**config.mk**
```make
export PLATFORM = ihp-sg13g2
export DESIGN_NAME = data_mem_pipe
export DESIGN_NICKNAME = d
export VERILOG_FILES = /design/src/rtl/data_mem_pipe.sv
export SDC_FILE = /design/constraint.sdc
export NUM_CORES = 2
export LEC_CHECK = 0
export BUFFER_PORTS_ARGS = -buffer_cell sg13g2_buf_4
export CAP_MARGIN = 30
export CORE_MARGIN = 20
export CORE_UTILIZATION = 62
export DETAILED_ROUTE_END_ITERATION = 16
export PLACE_DENSITY = 0.89
export SLEW_MARGIN = 20
export SYNTH_ARGS = -nofsm -noshare
export SYNTH_HDL_FRONTEND = slang
export SYNTH_SLANG_ARGS = --single-unit
```
**constraint.sdc**
```tcl
create_clock -name clk -period 2.3 [get_ports clk]
set_clock_uncertainty 0.2 [all_clocks]
set_input_delay 0.23 -clock clk [delete_from_list [all_inputs] [get_ports clk]]
set_output_delay 0.23 -clock clk [all_outputs]
set_load 0.02 [all_outputs]
```
**src/rtl/data_mem_pipe.sv**
```systemverilog
// data_mem_pipe: parametrised data memory with a valid/ready request port, fixed-latency
// pipelined load responses and an optional zeroing sweep after reset.
module data_mem_pipe #(
  parameter int DW             = 8,
  parameter int AW             = 8,
  parameter int RL             = 1,
  parameter bit CLEAR_ON_RESET = 1'b1
) (
  input  logic          clk,
  input  logic          reset,
  input  logic          req_valid,
  output logic          req_ready,
  input  logic          req_write,
  input  logic [AW-1:0] req_addr,
  input  logic [DW-1:0] req_wdata,
  output logic          rsp_valid,
  output logic [DW-1:0] rsp_rdata,
  output logic          busy
);

  typedef enum logic {CLEAR, READY} state_t;

  localparam state_t      RESET_STATE = CLEAR_ON_RESET ? CLEAR : READY;
  localparam logic [AW:0] LAST_ADDR   = {1'b0, {AW{1'b1}}};

  state_t        state;
  state_t        state_next;
  logic [AW:0]   cnt;
  logic [DW-1:0] mem [2**AW];
  logic [RL-1:0] pipe_valid;
  logic [DW-1:0] pipe_data [RL];
  logic          load_accept;
  logic          mem_we;
  logic [AW-1:0] mem_waddr;
  logic [DW-1:0] mem_wdata;

  // NOTE: every output of this block gets a default before the case, so no path leaves
  // a variable unassigned and no latch can be inferred.
  always_comb begin
    state_next = state;
    req_ready  = 1'b0;
    busy       = 1'b0;
    mem_we     = 1'b0;
    mem_waddr  = req_addr;
    mem_wdata  = req_wdata;
    case (state)
      CLEAR: begin
        busy      = 1'b1;
        mem_we    = !reset;
        mem_waddr = cnt[AW-1:0];
        mem_wdata = '0;
        if (cnt == LAST_ADDR) state_next = READY;
      end
      READY: begin
        req_ready = !reset;
        mem_we    = req_valid && req_ready && req_write;
      end
    endcase
  end

  assign load_accept = req_valid && req_ready && !req_write;

  // NOTE: state registers use non-blocking assignments so every flop samples
  // pre-edge values regardless of process ordering.
  always_ff @(posedge clk or posedge reset) begin
    if (reset) begin
      state <= RESET_STATE;
      cnt   <= '0;
    end else begin
      state <= state_next;
      if (state == CLEAR) cnt <= cnt + (AW+1)'(1);
    end
  end

  // NOTE: the array has no reset; zeroing is the sweep's job, which keeps it a plain RAM.
  always_ff @(posedge clk) begin
    if (mem_we) mem[mem_waddr] <= mem_wdata;
  end

  // The read samples the array before this edge's store lands, giving old-data on a
  // load followed by a store, while an earlier store is already visible.
  always_ff @(posedge clk or posedge reset) begin
    if (reset) begin
      pipe_valid <= '0;
      for (int i = 0; i < RL; i++) pipe_data[i] <= '0;
    end else begin
      pipe_valid[0] <= load_accept;
      if (load_accept) pipe_data[0] <= mem[req_addr];
      for (int i = 1; i < RL; i++) begin
        pipe_valid[i] <= pipe_valid[i-1];
        if (pipe_valid[i-1]) pipe_data[i] <= pipe_data[i-1];
      end
    end
  end

  // Data stages only advance with a valid word, so the last stage holds between pulses.
  assign rsp_valid = pipe_valid[RL-1];
  assign rsp_rdata = pipe_data[RL-1];

endmodule

```
---- Word level (Yosys, flattened, before mapping) ----
Memory sizes are Yosys's and may differ from the RTL's. A register that Yosys moved wholly into a read port is not among the register bits.
Index checks and enable logic that the tools add are counted.
cells by class
  $add $sub $neg .......................... 1
  eq/ne operators ......................... 1
  multiplexer cells ....................... 9
  bitwise gates (word level) .............. 1
  reductions and logical operators ........ 6
operators by type and width
  cell                                                                    number
  8-bit 2-to-1 mux                                                        2
  9-bit by 1-bit adder with 9-bit output (second input constant)          1
  9-bit by 8-bit equality test with 1-bit output (second input constant)  1
  1-bit 2-to-1 mux                                                        6
  1-bit logical AND                                                       4
  1-bit logical NOT                                                       2
  1-bit one-hot mux with 2 select lines                                   1
  1-bit NOT                                                               1
word-level totals
  register bits ........................... 11
  memory bits (writable) .................. 2048
  input bits .............................. 20
  output and inout port bits .............. 11
  logic and storage cells ................. 22
  memories kept ........................... 1
memories
  name  words  bits a word  read ports  clocked after memory_dff  write ports  line  source
  mem   256    8            1           1                         1            29    logic [DW-1:0] mem [2**AW];

---- Longest topological paths before layout ----
  word-level depth ........................ 6
  gate-level depth with buffers ........... 15
  gate-level depth less buffers ........... 10

---- Worst setup path before layout ----
No wires, ideal clock.
  path kind ............................... input -> register
  start point ............................. input port req_addr[2]
  end point ............................... register pipe_data, in the netlist rsp_rdata[5] (read register of mem)
  library setup time ...................... 0.121 ns
  data arrival time ....................... 1.390 ns
  slack ................................... 0.588 ns
  stages on the path ...................... 10
  buffers on the path ..................... 4
  cell sequence ........................... buf_16 -> buf_16 -> buf_8 -> buf_8 -> mux4_1 -> mux4_1 -> mux4_1 -> nor2_1 -> a221oi_1 -> or3_1
RTL lines
  element          line  source
  start, declared  14    input logic [AW-1:0] req_addr,
  end, declared    31    logic [DW-1:0] pipe_data [RL];

==> summary.md <==
| Metric | Value |
|---|---|
| CP delay by family, top | `buffers and inverters` |
| Core area | `291000 um^2` |
| Vias/cell | `7.96` |
| Final Critical Period | `2420 ps` |
| Htree depth | `6` |
| Max Cap Viol | `0` |
| Min-delay worst type | `register to register` |
| Initial Util | `62.7%` |
| Mux cell area share after synthesis | `17.4%` |
| Vias in the first global route | `82600` |
| Ports | `31` |
| Cell Pwr Density | `402 nW/um^2` |
| Rel. slew slack | `74.7%` |
| Setup WS pre-CTS | `-167 ps` |
| Largest family of logic cells by synthesized area | `multiplexers` |
| Setup slack, reg-to-reg | `-110 ps` |
| Cell Chain, Critical Path | `dlygate4sd3_1 > buf_4 > buf_1 > nor2b_1 > buf_1 > nand2_1 > a21oi_1 > nor3_1 > nand4_1 > buf_4 > o21ai_1` |
| DRC violation count after routing | `0` |
| Max-fanout violation count | `1` |
| Top FF cell, synth | `dfrbpq_1` |
| Die Area | `339000 um^2` |
| Ratio of cells with drive above 1 in the final layout | `10.5%` |
| Worst Path Required | `2430 ps` |
| Initial antenna violation count | `1` |
| First DRT Iteration DRCs | `12400` |
| GPL Wtd Cong | `0.567` |
| Gr usage total | `20.5%` |
| Root Driver | `buf_16` |
| CP Buf/Inv Count | `5` |
| R2R Path End | `rsp_rdata[2]$_DFFE_PP0P_` |
| WHS Endpoint | `mem[7][7]$_DFFE_PP_` |
| PortBufs | `30` |
| Post-synth cell types | `41` |
| Synth area leader | `dfrbpq_1` |
| Yosys reg bits | `2067` |
| Reg2reg path depth | `13` |
| Commonest non-fill, non-tap cell in the layout | `dfrbpq_1` |
| Final setup vio count | `50` |
| Final hold vios | `0` |
| Final WS setup | `-119 ps` |
| Register area share after synthesis | `55.6%` |
| Reg-to-Reg Start | `state$_DFF_PP0_` |
| N_diodes | `0` |
| Final nets | `11200` |
| Worst Setup SP | `req_addr[6]` |
| Most frequent cells in the layout | `2066 x dfrbpq_1, 2048 x tiehi, 1755 x nand2_1` |
| Post-synth top area share | `55.6%` |
| DRT Pass-1 Iters | `6` |
| Status | `finished, violations left` |
| Worst-path clk slew | `30 ps` |
| Peak Freq | `413 MHz` |
| Crit start category | `primary input` |
| Netlist Area Pre-Place | `182000 um^2` |
| Largest net degree at the start of global routing | `17` |
| Simple-gate portion of the synthesized area | `9.42%` |
| Fin util | `73.6%` |
| Worst vdd ir | `20400 uV` |
| Mean routed wirelength per cell | `50.3 um` |
| XOR/XNOR Fraction of Synth Area | `0.0717%` |
| Setup CP Type | `primary input to register` |
| CTS tree | `done` |
| Post-route ant nets | `0` |
| WL final | `563 mm` |
| Skew-Pair Late Insertion Delay | `460 ps` |
| Mean Syn Cell Area | `22.2 um^2` |
| First-pass GRT wire length | `779 mm` |
| Slew at the pin closest to its max-slew limit | `635 ps` |
| Tcrit/Tclk final | `105%` |
| Worst hold stages | `2` |
| Crit. End Element | `register` |
| Static leakage | `6790 nW` |
| Well Taps | `0` |
| FP Rows | `142` |
| Ys Warns | `1` |
| GRT overflow | `0` |
| Power, Total | `0.0861 W` |
| Post-DP HPWL | `322 mm` |
| Hold slack | `81.9 ps` |
| Failing checks | `max-fanout violations, negative setup slack` |
| Die Y | `582 um` |
| Cts bufs inserted | `340` |
| CP max stage delay | `580 ps` |
| Slew Limit Fails | `0` |
| Chip Width | `582 um` |
| Hold_sp | `mem[7][7]$_DFFE_PP_` |
| Syn Inst Count | `8215` |
| Crit path max-delay cell type | `nor2b_1` |
| Layout area overhead | `17.5%` |
| Critical path peak fanout | `8` |
| Critical path data arrival time | `2550 ps` |
| Synth area leaders | `dfrbpq_1 56%, mux4_1 11%, o21ai_1 7.9%` |
| Bufs on Longest Clock Path | `4` |
| Vias | `89100` |
| Clock sinks | `2067` |
| Post-synthesis compound-gate area fraction | `8.86%` |
-- Yosys cell counts, drive strengths merged (17+ instances only) --
cell type and number:
nor4 20, nor2b 74, o21ai 1593, nor2 97
a21oi 63, nor3 17, nand2 1807, nand3 57
mux2 628, and2 49, inv 19, nand2b 66
a22oi 46, dfrbpq 2067, mux4 534, a221oi 34
buf 986
-- tightest hold or removal path, cell delays in order, from the launching register on --
cell	delay (ps)
dfrbpq_1	170
nand2_1	40
o21ai_1	40
-- flip-flops by register name (all words and copies together) (netlist names) --
name,cells
state,1
cnt,9
mem,2048
rsp_rdata,8
rsp_valid,1
-- how the worst max path moves through the flow --
stage                                          end  slack [ps]  cells after the start
after floorplan           rsp_rdata[5]$_DFFE_PP0P_         590                     10
after global placement    rsp_rdata[3]$_DFFE_PP0P_        -120                     13
after detailed placement  rsp_rdata[4]$_DFFE_PP0P_        -170                     10
after CTS                 rsp_rdata[2]$_DFFE_PP0P_           5                     12
after global routing          mem[81][3]$_DFFE_PP_         -80                     10
final                     rsp_rdata[6]$_DFFE_PP0P_        -120                     11
-- cell type report --
| cell class | count | area (um^2) |
|---|---|---|
| Multi-Input combinational cell | 5142 | 65200 |
| Timing Repair Buffer | 1571 | 16700 |
| Fill cell | 9501 | 76800 |
| Sequential cell | 2067 | 101000 |
| Tie cell | 2048 | 14900 |
| Clock buffer | 350 | 15900 |
| Inverter | 19 | 138 |
-- report_power, final --
group          internal (W)  switching [W]  total [W]
sequential           0.0487     0.00000914     0.0487
combinational       0.00134        0.00158    0.00292
clock                0.0222         0.0123     0.0345
-- per-layer routing --
layer / wire, um / vias up / track usage, %
Metal5: 6440 / - / 0.330
Metal4: 118000 / 675 / 8.77
Metal3: 202000 / 10800 / 26.6
Metal2: 236000 / 42800 / 49.4
Metal1: - / 34800 / -
-- stage by stage --
stage | area, um^2 | setup TNS (ps) | instances
2_1_floorplan | 197000 | 0 | 10300
3_3_place_gp | 198000 | -674 | 10800
3_5_place_dp | 198000 | -1570 | 10800
4_1_cts | 214000 | 0 | 11200
5_1_grt | 214000 | -3030 | 11200
6_report | 214000 | -1650 | 11200
-- cells by family (layout without fill, tap and decap cells) --
family                    count (synthesis)  count (layout)
DFF                                    2067            2067
AOI/OAI and AO/OA                      1746            1746
other                                     1            2048
buffers and inverters                  1005            1940
muxes                                  1162            1162
xor gates and xnor gates                  9               9
and+or+nand+nor                        2225            2225
-- repair_timing --
| action | 4_1_cts | 5_1_grt |
|---|---|---|
| setup buffers | 1 | 13 |
| gates resized for setup | 7 | 28 |
| hold buffers | 14 | 0 |
| pin swaps | 0 | 10 |
| setup endpoints to repair | 54 | 1203 |
| hold endpoints to repair | 55 | 0 |
Note: power is estimated with default switching activity, not from simulation.
